==> src/rtl/filter_line_scheduler.sv <==
// rtl/filter_line_scheduler.sv - row rotation and window sequencing for the 3-row line-buffer filter
//
// Purpose:
//   Accepts a pixel stream and writes each row into one of three rotating line
//   buffers. Once three rows are held, it sweeps the middle row and emits a window
//   strobe delayed by the RAM read latency. It also tracks rows per frame and
//   handles frame abort and restart.
//
// Optional feature macro: FILTER_SCHED_BORDER_PASS_EN
//   defined   - sweeps cover columns 0..BLOCK_LENGTH-1; win_border flags the edge columns
//   undefined - sweeps cover columns 1..BLOCK_LENGTH-2; win_border is tied 0
//
// Ports:
//   clk, reset            clock, asynchronous active-high reset
//   frame_start           pulse: start or restart a frame
//   pix_valid/pix_data    pixel source; pix_ready accepts the pixel this cycle
//   wren/wr_row/wr_data   line-buffer write (one-hot buffer, registered data)
//   cursor                column address, aligned with wren and rd_en
//   rd_en/top_sel         read-sweep strobe, physical index of the oldest row
//   out_ready             filter core can take a new window
//   win_valid/win_cursor  window valid at the buffer outputs, and its column
//   win_border            window column is 0 or BLOCK_LENGTH-1
//   frame_done            pulse after the last window of a frame
module filter_line_scheduler #(
  parameter int BLOCK_LENGTH = 720,
  parameter int FRAME_ROWS   = 480,
  parameter int RAM_LATENCY  = 3,
  parameter int CURSOR_W     = 10
) (
  input  logic                clk,
  input  logic                reset,
  input  logic                frame_start,
  input  logic                pix_valid,
  input  logic [15:0]         pix_data,
  output logic                pix_ready,
  output logic                wren,
  output logic [2:0]          wr_row,
  output logic [15:0]         wr_data,
  output logic [CURSOR_W-1:0] cursor,
  output logic                rd_en,
  output logic [1:0]          top_sel,
  input  logic                out_ready,
  output logic                win_valid,
  output logic [CURSOR_W-1:0] win_cursor,
  output logic                win_border,
  output logic                frame_done
);

  localparam int ROW_W = $clog2(FRAME_ROWS + 1);

  localparam logic [CURSOR_W-1:0] LAST_COL      = CURSOR_W'(BLOCK_LENGTH - 1);
`ifdef FILTER_SCHED_BORDER_PASS_EN
  localparam logic [CURSOR_W-1:0] SWEEP_FIRST   = '0;
  localparam logic [CURSOR_W-1:0] SWEEP_LAST    = CURSOR_W'(BLOCK_LENGTH - 1);
`else
  localparam logic [CURSOR_W-1:0] SWEEP_FIRST   = CURSOR_W'(1);
  localparam logic [CURSOR_W-1:0] SWEEP_LAST    = CURSOR_W'(BLOCK_LENGTH - 2);
`endif
  localparam logic [ROW_W-1:0]    ROWS_DONE     = ROW_W'(FRAME_ROWS);
  localparam logic [ROW_W-1:0]    ROWS_TO_SWEEP = ROW_W'(3);

  typedef enum logic [1:0] {IDLE, FILL, SWEEP, DRAIN} state_t;

  state_t                state_q, state_d;
  logic [ROW_W-1:0]      row_cnt_q, row_cnt_d;
  // col_q is the next column to write or issue; cursor_q is the column that
  // goes with the wren/rd_en pulse currently on the outputs.
  logic [CURSOR_W-1:0]   col_q, col_d;
  logic [CURSOR_W-1:0]   cursor_q, cursor_d;
  logic                  wren_q, wren_d;
  logic [15:0]           wr_data_q, wr_data_d;
  logic [2:0]            wr_row_q, wr_row_d;
  logic                  rd_en_q, rd_en_d;
  logic [1:0]            top_sel_q, top_sel_d;
  logic                  frame_done_q, frame_done_d;
  logic                  pix_ready_q, pix_ready_d;
  logic [RAM_LATENCY-1:0] pv_q, pv_d;
  logic [CURSOR_W-1:0]   pc_q [RAM_LATENCY];
  logic [CURSOR_W-1:0]   pc_d [RAM_LATENCY];

  logic             handshake;
  logic             pipe_empty;
  logic [ROW_W-1:0] row_cnt_inc;

  // The oldest row sits in the buffer after the one just written.
  function automatic logic [1:0] next_top(input logic [2:0] row);
    case (row)
      3'b001:  next_top = 2'd1;
      3'b010:  next_top = 2'd2;
      default: next_top = 2'd0;
    endcase
  endfunction

  always_comb begin
    state_d      = state_q;
    row_cnt_d    = row_cnt_q;
    col_d        = col_q;
    cursor_d     = cursor_q;
    wren_d       = 1'b0;
    wr_data_d    = wr_data_q;
    wr_row_d     = wr_row_q;
    rd_en_d      = 1'b0;
    top_sel_d    = top_sel_q;
    frame_done_d = 1'b0;

    handshake   = pix_ready_q && pix_valid && !frame_start;
    pipe_empty  = !rd_en_q && (pv_q == '0);
    row_cnt_inc = row_cnt_q + ROW_W'(1);

    // Read-latency pipeline always advances; out_ready never stalls it.
    pv_d[0] = rd_en_q;
    pc_d[0] = cursor_q;
    for (int i = 1; i < RAM_LATENCY; i++) begin
      pv_d[i] = pv_q[i-1];
      pc_d[i] = pc_q[i-1];
    end

    // Rotate one cycle after the last column's write is on the outputs, so
    // wr_row stays aligned with every wren pulse of its row.
    if (wren_q && (cursor_q == LAST_COL)) begin
      wr_row_d = {wr_row_q[1:0], wr_row_q[2]};
    end

    if (frame_start) begin
      state_d   = FILL;
      row_cnt_d = '0;
      col_d     = '0;
      cursor_d  = '0;
      wr_row_d  = 3'b001;
      pv_d      = '0;
    end else begin
      case (state_q)
        IDLE: ;
        FILL: begin
          if (handshake) begin
            wren_d    = 1'b1;
            wr_data_d = pix_data;
            cursor_d  = col_q;
            if (col_q == LAST_COL) begin
              col_d     = '0;
              row_cnt_d = row_cnt_inc;
              if (row_cnt_inc >= ROWS_TO_SWEEP) begin
                state_d   = SWEEP;
                col_d     = SWEEP_FIRST;
                top_sel_d = next_top(wr_row_q);
              end
            end else begin
              col_d = col_q + CURSOR_W'(1);
            end
          end
        end
        SWEEP: begin
          if (out_ready) begin
            rd_en_d  = 1'b1;
            cursor_d = col_q;
            col_d    = col_q + CURSOR_W'(1);
            if (col_q == SWEEP_LAST) begin
              state_d = DRAIN;
            end
          end
        end
        DRAIN: begin
          if (pipe_empty) begin
            col_d    = '0;
            cursor_d = '0;
            if (row_cnt_q == ROWS_DONE) begin
              frame_done_d = 1'b1;
              state_d      = IDLE;
            end else begin
              state_d = FILL;
            end
          end
        end
        default: state_d = IDLE;
      endcase
    end

    pix_ready_d = (state_d == FILL);
  end

  always_ff @(posedge clk or posedge reset) begin
    if (reset) begin
      state_q      <= IDLE;
      row_cnt_q    <= '0;
      col_q        <= '0;
      cursor_q     <= '0;
      wren_q       <= 1'b0;
      wr_data_q    <= '0;
      wr_row_q     <= 3'b001;
      rd_en_q      <= 1'b0;
      top_sel_q    <= '0;
      frame_done_q <= 1'b0;
      pix_ready_q  <= 1'b0;
      pv_q         <= '0;
      for (int i = 0; i < RAM_LATENCY; i++) begin
        pc_q[i] <= '0;
      end
    end else begin
      state_q      <= state_d;
      row_cnt_q    <= row_cnt_d;
      col_q        <= col_d;
      cursor_q     <= cursor_d;
      wren_q       <= wren_d;
      wr_data_q    <= wr_data_d;
      wr_row_q     <= wr_row_d;
      rd_en_q      <= rd_en_d;
      top_sel_q    <= top_sel_d;
      frame_done_q <= frame_done_d;
      pix_ready_q  <= pix_ready_d;
      pv_q         <= pv_d;
      for (int i = 0; i < RAM_LATENCY; i++) begin
        pc_q[i] <= pc_d[i];
      end
    end
  end

  assign pix_ready  = pix_ready_q;
  assign wren       = wren_q;
  assign wr_row     = wr_row_q;
  assign wr_data    = wr_data_q;
  assign cursor     = cursor_q;
  assign rd_en      = rd_en_q;
  assign top_sel    = top_sel_q;
  assign win_valid  = pv_q[RAM_LATENCY-1];
  assign win_cursor = pc_q[RAM_LATENCY-1];
  assign frame_done = frame_done_q;

`ifdef FILTER_SCHED_BORDER_PASS_EN
  assign win_border = win_valid && ((win_cursor == '0) || (win_cursor == LAST_COL));
`else
  assign win_border = 1'b0;
`endif

endmodule

==> config.mk <==
export PLATFORM = ihp-sg13g2
export DESIGN_NAME = filter_line_scheduler
export DESIGN_NICKNAME = d
export VERILOG_FILES = /design/src/rtl/filter_line_scheduler.sv
export SDC_FILE = /design/constraint.sdc
export NUM_CORES = 1
export LEC_CHECK = 0
export ABC_AREA = 0
export BUFFER_PORTS_ARGS = -buffer_cell sg13g2_buf_2
export CAP_MARGIN = 40
export CORE_MARGIN = 35
export CORE_UTILIZATION = 44
export DETAILED_ROUTE_END_ITERATION = 12
export GPL_TIMING_DRIVEN = 1
export PLACE_DENSITY = 0.75
export SYNTH_ARGS = -nofsm -noshare
export SYNTH_HDL_FRONTEND = slang
export SYNTH_SLANG_ARGS = --single-unit
==> constraint.sdc <==
create_clock -name clk -period 2 [get_ports clk]
set_input_delay 0.1 -clock clk [delete_from_list [all_inputs] [get_ports clk]]
set_output_delay 0.1 -clock clk [all_outputs]
set_load 0.005 [all_outputs]
# Yosys cells after proc, flatten, opt, wreduce, memory -nomap -nowiden
# Index checks and enable logic that the tools add are counted.
# word_totals
ff_bits	89
input_bits	21
out_inout_bits	47
elab_cells	86
# classes
addsub	2
magnitude_cmp	1
eq_ne	13
n_mux	38
bitwise_logic	1
n_reduce_logical	16
# op_table
operator	count
10-bit two-way mux	8
10-bit case mux with 3 select lines	2
9-bit two-way mux	4
10-bit equality test, second input constant	3
2-bit two-way mux	7
1-bit two-way mux	12
10-bit by 1-bit adder with 10-bit output, second input constant	1
9-bit by 1-bit adder with 9-bit output, second input constant	1
9-bit equality test, second input constant	1
9-bit by 2-bit greater-or-equal comparator with 1-bit output, second input constant	1
3-bit two-way mux	3
3-bit inequality test, second input constant	3
2-bit nonzero test	4
2-bit case mux with 3 select lines	1
3-bit AND reduction	2
5-bit AND reduction	1
2-bit by 1-bit equality test with 1-bit output, second input constant	2
2-bit equality test, second input constant	2
1-bit logical AND	4
2-bit case mux with 2 select lines	1
4-bit AND reduction	1
4-bit nonzero test	1
3-bit by 1-bit equality test with 1-bit output, second input constant	1
3-bit by 2-bit equality test with 1-bit output, second input constant	1
3 further kinds	4

# Longest topological paths before layout
# Gate-level depths: netlist of the first run.
# depth
ltp_word	8
ltp_mapped	7
depth_no_buf	5

# Least setup slack after synthesis of the first run
# Ideal clock, no wire load.
# synth_timing
kind	register to register
startpoint	register col_q[2]
endpoint	register row_cnt_q[6]
setup_ps	127
arrival_ps	1085
t_required_ps	1873
slack_ps	788
path_stages_with_launch	7
path_buffers	1
synth_period_minus_slack_ps	1212
path_cell_list	dfrbpq_1 -> nand4_1 -> nor4_2 -> and2_1 -> buf_4 -> mux2_1 -> o21ai_1
# synth_between
elab_chain_cells	3
# synth_rtl
element	line_no	source
start: declaration	68	logic [CURSOR_W-1:0] col_q, col_d;
start signal: assignment	201	col_q <= col_d;
10-bit equality test	139	if (col_q == LAST_COL) begin
2-bit nonzero test (no line)	-	
3-bit AND reduction (no line)	-	
end signal: assignment	200	row_cnt_q <= row_cnt_d;
end: declaration	65	logic [ROW_W-1:0] row_cnt_q, row_cnt_d;
# No other way between the ends.
# A chain may end at the register's enable or synchronous reset.

# Final worst setup path of the first run
# layout_timing
startpoint	register col_q[2]
endpoint	register row_cnt_q[4]
# Same word-level chain as after synthesis.

==> summary.md, run 1 <==
| Metric | Value |
|---|---|
| Failing checks | `max-fanout violations` |
| Width of the die | `192 um` |
| Synth warn | `1` |
| Initial DRC Count | `a little under 60` |
| Multi-input gate area | `~1900 um^2` |
| Drt total wl | `12,100 um` |
| Postcts setup bufs | `0` |
| Fin cells | `414` |
| GPL Wtd Cong | `between 0.5 and 0.6` |
| Gate Count Post-Synth | `305` |
| Final Hold Fails | `0` |
| Placed cell count | `374` |
| WP data arrival | `1770 ps` |
| Final nets | `430` |
| CTS tree | `done` |
| Vias per inst | `about 6` |
| Tmin final | `1570 ps` |
| Area leader, netlist | `dfrbpq_1` |
| Highest clock rate | `roughly 640 MHz` |
| Worst hold path cell count | `4` |
| Clock-pin slew on the worst setup and hold paths | `40 ps` |
| CP Buf/Inv Count | `1` |
| Share of the synthesized area in the top cell type | `roughly 66%` |
| All-Layer GR Usage | `under 10%` |
| #FFs+latches synth | `89` |
| Final Cycle Share | `78.6%` |
| Clock latency at the later pin of the worst-skew pair | `between 300 and 400 ps` |
| Crit path kind | `register to register` |
| Sequential-to-total area share from yosys stat | `about two thirds` |
| Post-Syn Area | `6570 um^2` |
| Final ANT Viol Nets | `0` |
| Clock root buffer | `buf_4` |
| CP peak stage delay | `slightly below 300 ps` |
| Rel. slew slack | `87.5%` |
| R2r setup slk | `430 ps` |
| Critical path startpoint | `col_q[2]` |
| Largest net degree at the start of global routing | `17` |
| Antenna violations before repair | `0` |
| First-pass GRT wire length | `18,200 um` |
| Register area | `approximately 4400 um^2` |
| Core Region | `14,300 um^2` |
| Rows | `31` |
| Max-fanout violation count | `1` |
| Max VDD drop | `5720 uV` |
| Vias in the first global route | `between 2,000 and 3,000` |
| Unrepaired setup endpoints after global routing | `no` |
| Top-Level Pins | `just under 70` |
| Slew Limit Fails | `0` |
| DP HPWL | `9040 um` |
| Setup tns final | `0 ps` |
| Status | `complete, but fails checks` |
| First-pass DRT Iterations | `4` |
| Critical Path End Type | `register` |
| Area Overhead vs Synth | `19.2%` |
| Worst setup SP type | `register` |
| Tapcells | `0` |
| Synth unique cells | `34` |
| Final core occ | `54.8%` |
| CTS max path bufs | `2` |
| Worst Tran Pin Value | `between 300 and 400 ps` |
| H-tree Lvls | `4` |
| Via count | `between 2,000 and 2,500` |
| Cell area after layout | `7830 um^2` |
| Die H | `192 um` |
| Worst-path fanout max | `8` |
| Worst r2r dst | `row_cnt_q[4]` |
| Top post-synthesis cells by area | `dfrbpq_1 (66%), mux2_1 (5.2%), o21ai_1 (2.6%)` |
| Hold Crit Class | `input port to register` |
| N_diodes | `0` |
| Pre-CTS setup slack | `474 ps` |
| Most numerous cell on the critical path | `nand4_1` |
| Buffers on Ports | `66` |
| Post-CTS sizing | `0` |
| Total congestion overflow | `0` |
| # clock sinks | `89` |
| Worst EP required | `roughly 2200 ps` |
| R2r worst-path depth | `6` |
| Final worst slack | `427 ps` |
| Dpl cell area | `7140 um^2` |
| Power per Cell Area | `482 nW/um^2` |
| Initial core utilization | `between 40% and 50%` |
| Critical Path, Cell by Cell | `nand4_1 > nor4_2 > buf_1 > nand4_1 > xor2_1 > nor2_1` |
| Fillers | `approximately 730` |
| CP max stage cell | `nand4_1` |
| CTS buffer count | `17` |
| CP delay by family, top | `simple AND/OR/NAND/NOR gates` |
| Hold_sp | `out_ready` |
| Final setup fails | `0` |
| FF-to-FF Start | `col_q[2]` |
| LEAKAGE | `~460 nW` |
| Maxcap violations | `0` |
| Die Footprint | `approximately 37,000 um^2` |
| Mean area per synthesized cell | `~22 um^2` |
| DRC Markers | `0` |
| Mapped Nets | `326` |
| Routed WL per cell | `29.2 um` |
| Worst hold endpoint | `rd_en` |
| Clock Skew | `approximately 6.8 ps` |
| Layout cell share with drive strength beyond 1 | `between 20 and 25%` |
==> worst reg2reg max path, delay by kind of cell, from the launching register on <==
family	cells	stage delay, ps
buf+inv	1	230
xor+xnor	1	140
simple gates	4	820
flops	1	260
==> routing by layer <==
metal	up-vias	GRT usage, %	routed length (um)
Metal1	1327	-	-
Metal2	1138	10.7	6310
Metal3	27	7.32	5650
Metal4	0	0	122
Metal5	-	0	0
==> worst max-delay path by stage <==
stage	to	slack (ps)	cells after the start
2_1_floorplan	col_q[0]	150	1
3_3_place_gp	state_q[1]	560	6
3_5_place_dp	row_cnt_q[4]	470	6
4_1_cts	row_cnt_q[4]	440	6
5_1_grt	row_cnt_q[4]	300	6
6_report	row_cnt_q[4]	430	6
==> where the power goes <==
part           internal [W]  total [W]  switching, W
clock network      0.000613    0.00104      0.000431
registers           0.00250    0.00253     0.0000322
logic              0.000104   0.000199     0.0000950
==> synth_stat cells (all sizes together) <==
cell type and n:
nand3b 4, or2 4, nor4 7, a21o 9
or4 2, nand2b 8, o21ai 19, nand2 20
and2 10, nand4 7, buf 21, a221oi 1
xnor2 1, nor2 17, nor3 8, a21oi 6
nor2b 6, mux2 19, inv 18, a22oi 11
tielo 1, nand3 11, and4 1, dfrbpq 89
xor2 5
==> cell usage in the layout, fill, tap and decap left out, types with 8 or more instances in the layout <==
cell | synthesis | layout
a21o_1 | 8 | 8
a22oi_1 | 11 | 11
and2_1 | 10 | 10
buf_1 | 14 | 23
buf_2 | 1 | 67
buf_8 | 1 | 16
dfrbpq_1 | 89 | 89
dlygate4sd3_1 | 0 | 16
inv_1 | 18 | 25
mux2_1 | 19 | 19
nand2_1 | 19 | 19
nand3_1 | 11 | 11
nor2_1 | 17 | 17
nor3_1 | 8 | 8
o21ai_1 | 19 | 19
==> what timing repair did <==
item                                   in CTS  in global routing
setup endpoints to repair                   0                  0
hold buffers                               16                  0
endpoints found under the hold margin      16                  0
==> layout make-up <==
| cell class | count | area share (%) |
|---|---|---|
| sequential | 89 | 55.7 |
| multi-input combinational | 176 | 24.2 |
| timing repair buffer | 106 | 13.2 |
| clock buffer | 17 | 5.01 |
| inverter | 18 | 1.25 |
| clock inverter | 7 | 0.487 |
| tie | 1 | 0.0927 |
==> kinds of logic (layout without fill, tap and decap cells) <==
family                    Yosys count  count (layout)  share of synthesized area, %
other                               1               1                         0.111
and+or+nand+nor                   105             105                          14.9
AOI/OAI and AO/OA                  46              46                          7.43
xor gates and xnor gates            6               6                          1.33
muxes                              19              19                          5.25
buffers and inverters              39             148                          4.64
DFF                                89              89                          66.4
==> flip-flops by register name, indices dropped and copies added (netlist names) <==
name,cells
col_q,10
cursor,10
frame_done,1
pc_d,20
pix_ready,1
pv_q,3
rd_en,1
row_cnt_q,9
state_q,2
top_sel,2
win_cursor,10
wr_data,16
wr_row,3
wren,1
==> metrics by stage <==
| step | hold slack, ps | total power, W |
|---|---|---|
| floorplan | 184 | 0.00265 |
| global placement | 184 | 0.00273 |
| detailed placement | 184 | 0.00273 |
| CTS | 21.9 | 0.00380 |
| global route | 22.2 | 0.00389 |
| finish | 27.3 | 0.00377 |
Power figures use the tool's default switching activity.
==> run 2, diff against run 1 <==
PLACE_DENSITY = 0.72   (was 0.75)
clock period = 1.59 ns   (was 2 ns; I/O delays follow)
==> run 2 against run 1 <==
Net effect: the flow still finishes with violations (max-fanout violations); critical path depth rose by 1; clock power rose by 25%; critical path type unchanged; critical endpoint is now state_q[1]; flip-flop and latch count did not move; largest power group unchanged.
==> summary.md, run 2 (same netlist as run 1, synthesis figures left out) <==
| Metric | Value |
|---|---|
| Largest net degree at the start of global routing | `17` |
| Net Sw Frac | `14.5%` |
| LEAKAGE | `454 nW` |
| Drt total wl | `11,500 um` |
| FF-to-FF Start | `col_q[0]` |
| Final Cycle Share | `88.9%` |
| Worst r2r dst | `state_q[1]` |
| Tapcells | `0` |
| Clock power share | `27.5%` |
| Area Overhead vs Synth | `20.4%` |
| Slew Limit Fails | `0` |
| DP HPWL | `between 8000 and 9000 um` |
| Worst-path fanout max | `8` |
| First-pass DRT Iterations | `4` |
| GPL Wtd Cong | `around 0.52` |
| Clock root buffer | `buf_4` |
| Fin Hold WS | `19.7 ps` |
| All-Layer GR Usage | `4.28%` |
| # clock sinks | `between 80 and 90` |
| CTS buffer count | `17` |
| Unrepaired setup endpoints after global routing | `no` |
| Pre-CTS setup slack | `140 ps` |
| First-pass GRT wire length | `17,400 um` |
| N_diodes | `0` |
| Worst EP required | `1800 ps` |
| Die Footprint | `36,900 um^2` |
| Rows | `31` |
| Final setup fails | `0` |
| Routed WL per cell | `between 20 and 30 um` |
| DRC Markers | `0` |
| Die H | `192 um` |
| Final worst slack | `177 ps` |
| Register share of total power | `67.2%` |
| Critical path startpoint | `col_q[0]` |
| R2r setup slk | `180 ps` |
| Max-fanout violation count | `1` |
| Clock Skew | `3.80 ps` |
| Worst setup SP type | `register` |
| Most frequent cells in the layout | `dfrbpq_1 (89), buf_2 (69), buf_1 (27)` |
| Switching power | `0.000684 W` |
| CTS tree | `done` |
| Pint | `between 0.004 and 0.005 W` |
| Max VDD drop | `8610 uV` |
| Comb power frac | `between 5 and 6%` |
| Width of the die | `a little under 200 um` |
| Critical Path End Type | `register` |
| Final Hold Fails | `0` |
| Total congestion overflow | `0` |
| Setup tns final | `0 ps` |
| CTS max path bufs | `2` |
| Top-Level Pins | `68` |
| Clock latency at the later pin of the worst-skew pair | `roughly 330 ps` |
| Rel. slew slack | `86.4%` |
| Post-CTS sizing | `0` |
| Maxcap violations | `0` |
| Worst Tran Pin Value | `340 ps` |
| Hold Crit Class | `input port to asynchronous set/reset pin` |
| Status | `complete, but fails checks` |
| Vias per inst | `5.89` |
| Fillers | `726` |
| Failing checks | `max-fanout violations` |
| WP data arrival | `1630 ps` |
| Tmin final | `approximately 1400 ps` |
| Initial core utilization | `46.0%` |
| Power per Cell Area | `approximately 600 nW/um^2` |
| Final ANT Viol Nets | `0` |
| Core Region | `14,300 um^2` |
| Antenna violations before repair | `0` |
| Layout cell share with drive strength beyond 1 | `22.5%` |
| Most common cell after layout, fill and taps aside | `dfrbpq_1` |
| Crit path kind | `register to register` |
| Clock-pin slew on the worst setup and hold paths | `~30 ps` |
| Via count | `2,485` |
| Buffers on Ports | `66` |
| Largest register FFs | `20` |
| Initial DRC Count | `117` |
| Highest clock rate | `~710 MHz` |
| H-tree Lvls | `4` |
| Final nets | `438` |
| R2r worst-path depth | `7` |
| Vias in the first global route | `2,530` |
-- run 2: worst max path at each step --
| stage | end | slack, ps |
|---|---|---|
| 5_1_grt | state_q[1] | 50 |
| 3_3_place_gp | row_cnt_q[4] | 220 |
| 4_1_cts | state_q[1] | 140 |
| 6_report | state_q[1] | 180 |
| 2_1_floorplan | row_cnt_q[6] | 380 |
| 3_5_place_dp | row_cnt_q[3] | 140 |
-- run 2: critical path: stages, from the launching register on --
cell and delay (ps):
dfrbpq_1 250, nand4_1 140, buf_2 130, nor4_2 230, buf_2 190, nand2_2 100, o21ai_1 130, and2_1 120
-- run 2: power groups by stage --
stage | registers [W] | clock network, W | logic, W
3_3_place_gp | 0.00321 | 0 | 0.000225
3_5_place_dp | 0.00321 | 0 | 0.000228
4_1_cts | 0.00318 | 0.00134 | 0.000257
6_report | 0.00318 | 0.00130 | 0.000252
5_1_grt | 0.00318 | 0.00141 | 0.000280
2_1_floorplan | 0.00321 | 0 | 0.000114
-- run 2: repair_timing --
item,CTS,global route
endpoints found under the setup margin,0,5
endpoints found under the hold margin,18,0
setup buffers,0,3
hold buffers,18,0
-- run 2: routing by layer --
layer | vias up | routed length [um] | GRT usage (%)
Metal5 | - | 0 | 0
Metal4 | 0 | 136 | 0
Metal3 | 32 | 5030 | 6.76
Metal2 | 1115 | 6360 | 10.8
Metal1 | 1338 | - | -
-- run 2: cell type report --
class                           instances  area (um^2)  area share (%)
Inverter                               18         99.8            1.26
Timing Repair Buffer                  114         1120            14.1
Clock inverter                          7         38.1           0.482
Tie cell                                1         7.26          0.0918
Multi-Input combinational cell        176         1900            24.0
Sequential cell                        89         4360            55.1
Clock buffer                           17          392            4.96
-- run 2: stage by stage --
step	utilization, %	instance area, um^2	std cells	total power (W)
detailed placement	50.1	7160	377	0.00344
finish	55.4	7910	422	0.00473
CTS	55.2	7890	419	0.00477
global placement	50.1	7160	377	0.00343
global route	55.4	7910	422	0.00488
floorplan	-	6570	305	0.00332
==> run 3, diff against run 2 <==
CAP_MARGIN = 15   (was 40)
CORE_MARGIN = unset   (was 35)
CORE_UTILIZATION = 55   (was 44)
PLACE_DENSITY = 0.86   (was 0.72)
==> run 3 against run 2 <==
Net effect: the run still ends with max-fanout violations unresolved; wire length shrank 2.4%; count of clock-buffer cells in the layout is the same; clock power is essentially flat; critical endpoint is now col_q[7]; highest routed layer unchanged; critical path type is now input port to register; register-to-register slack is essentially flat; global-route usage grew 3.3 points.
==> summary.md, run 3 (same netlist as run 1, synthesis figures left out) <==
| Metric | Value |
|---|---|
| Final core occ | `68.6%` |
| Layout cell share with drive strength beyond 1 | `22.3%` |
| DRC Markers | `0` |
| Clock-pin slew on the worst setup and hold paths | `roughly 30 ps` |
| CTS max path bufs | `2` |
| Final ANT Viol Nets | `0` |
| Most numerous cell on the critical path | `buf_1` |
| # clock sinks | `89` |
| Clock Skew | `about 3.6 ps` |
| Critical Path, Cell by Cell | `dlygate4sd3_1 > buf_2 > buf_1 > nor2_1 > a221oi_1 > or2_1 > buf_1 > or4_1 > nand3_1` |
| Final Cycle Share | `between 90 and 100%` |
| Initial core utilization | `57.0%` |
| Rel. slew slack | `83.3%` |
| Top Metal Used | `Metal4` |
| Worst EP required | `1800 ps` |
| GPL Wtd Cong | `about 0.5` |
| Critical Path End Type | `register` |
| Routed WL per cell | `26.6 um` |
| Clock root buffer | `buf_4` |
| Via count | `2,574` |
| Tmin final | `between 1000 and 1500 ps` |
| Die H | `144 um` |
| Die Footprint | `20,800 um^2` |
| Initial DRC Count | `229` |
| Final nets | `438` |
| All-Layer GR Usage | `7.59%` |
| CTS buffer count | `17` |
| Highest clock rate | `~700 MHz` |
| CP delay by family, top | `buffers and inverters` |
| Metal3 wire len | `~4300 um` |
| Cell area after layout | `7910 um^2` |
| Total congestion overflow | `0` |
| Setup tns final | `0 ps` |
| Metal2 WL | `6630 um` |
| Max-fanout violation count | `1` |
| Wire length on Metal4 | `roughly 260 um` |
| N_diodes | `0` |
| Core Region | `11,500 um^2` |
| Failing checks | `max-fanout violations` |
| Status | `complete, but fails checks` |
| First-pass DRT Iterations | `4` |
| Max VDD drop | `about 11,000 uV` |
| Antenna violations before repair | `0` |
| Buffers on Ports | `66` |
| Power per Cell Area | `601 nW/um^2` |
| Worst setup SP type | `input port` |
| Largest register FFs | `20` |
| Worst Tran Pin Value | `420 ps` |
| CP Buf/Inv Count | `4` |
| Final Hold Fails | `0` |
| CTS tree | `done` |
| Rows | `28` |
| Hold Crit Class | `input port to register` |
| Slew Limit Fails | `0` |
| Crit path kind | `input port to register` |
| Vias per inst | `6.10` |
| H-tree Lvls | `4` |
| DP HPWL | `8250 um` |
| WP data arrival | `between 1500 and 2000 ps` |
| Vias in the first global route | `roughly 2,600` |
| Postcts setup bufs | `0` |
| CP peak stage delay | `~350 ps` |
| Worst-path fanout max | `8` |
| Drt total wl | `11,200 um` |
| Tapcells | `0` |
| Hold-fix buffers at CTS | `18` |
| Top-Level Pins | `68` |
| Area Overhead vs Synth | `20.5%` |
| Width of the die | `144 um` |
| Unrepaired setup endpoints after global routing | `no` |
| Final setup fails | `0` |
| Most common cell after layout, fill and taps aside | `dfrbpq_1` |
| LEAKAGE | `281 nW` |
| Largest net degree at the start of global routing | `17` |
| CP max stage cell | `dlygate4sd3_1` |
| Post-CTS sizing | `0` |
| First-pass GRT wire length | `18,000 um` |
| Dpl cell area | `7190 um^2` |
| Most frequent cells in the layout | `dfrbpq_1 (89), buf_2 (67), buf_1 (28)` |
| Maxcap violations | `0` |
| Clock latency at the later pin of the worst-skew pair | `330 ps` |
==> run 3: layer usage <==
layer | vias to the layer above | track usage (%)
Metal4 | 0 | 0.131
Metal2 | 1167 | 21.9
Metal5 | - | 0
Metal3 | 64 | 9.92
Metal1 | 1343 | -
==> run 3: final timing paths <==
kind | start | depth (start not counted) | slack (ps) | end
worst min-delay path | out_ready | 4 | 20 | rd_en
worst max-delay path | frame_start | 9 | 150 | col_q[7]
max in group asynchronous | reset | 6 | 540 | wr_row[2]
worst max register to register | col_q[0] | 6 | 180 | row_cnt_q[4]
min in group asynchronous | reset | 3 | 400 | wr_data[13]
worst min register to register | pc_d[2] | 0 | 190 | win_cursor[2]
==> run 3: worst min-delay path: cells and delay by family <==
family / cells / cell delay [ps]
buffers and inverters: 1 / 70
and+or+nand+nor: 3 / 180
==> run 3: area by class of cell <==
cell class | instances | area, um^2
inverters | 18 | 99.8
clock buffers | 17 | 392
tie cells | 1 | 7.26
repair buffers | 114 | 1120
multi-input cells | 176 | 1900
flip-flops and latches | 89 | 4360
fillers | 515 | 3620
clock inverters | 7 | 38.1
==> run 3: where the power goes <==
group | switching, W | total [W] | internal (W)
registers | 0.0000403 | 0.00318 | 0.00314
logic | 0.000117 | 0.000253 | 0.000135
clock network | 0.000547 | 0.00132 | 0.000771
total | 0.000704 | 0.00475 | 0.00405
==> run 3: through the flow <==
stage	total power, W	std cells	hold slack (ps)	setup slack (ps)
6_report	0.00475	422	24.1	155
5_1_grt	0.00489	422	23.4	92.3
4_1_cts	0.00477	422	12.7	193
3_5_place_dp	0.00344	380	184	210
3_3_place_gp	0.00342	379	184	286
2_1_floorplan	0.00332	305	184	378
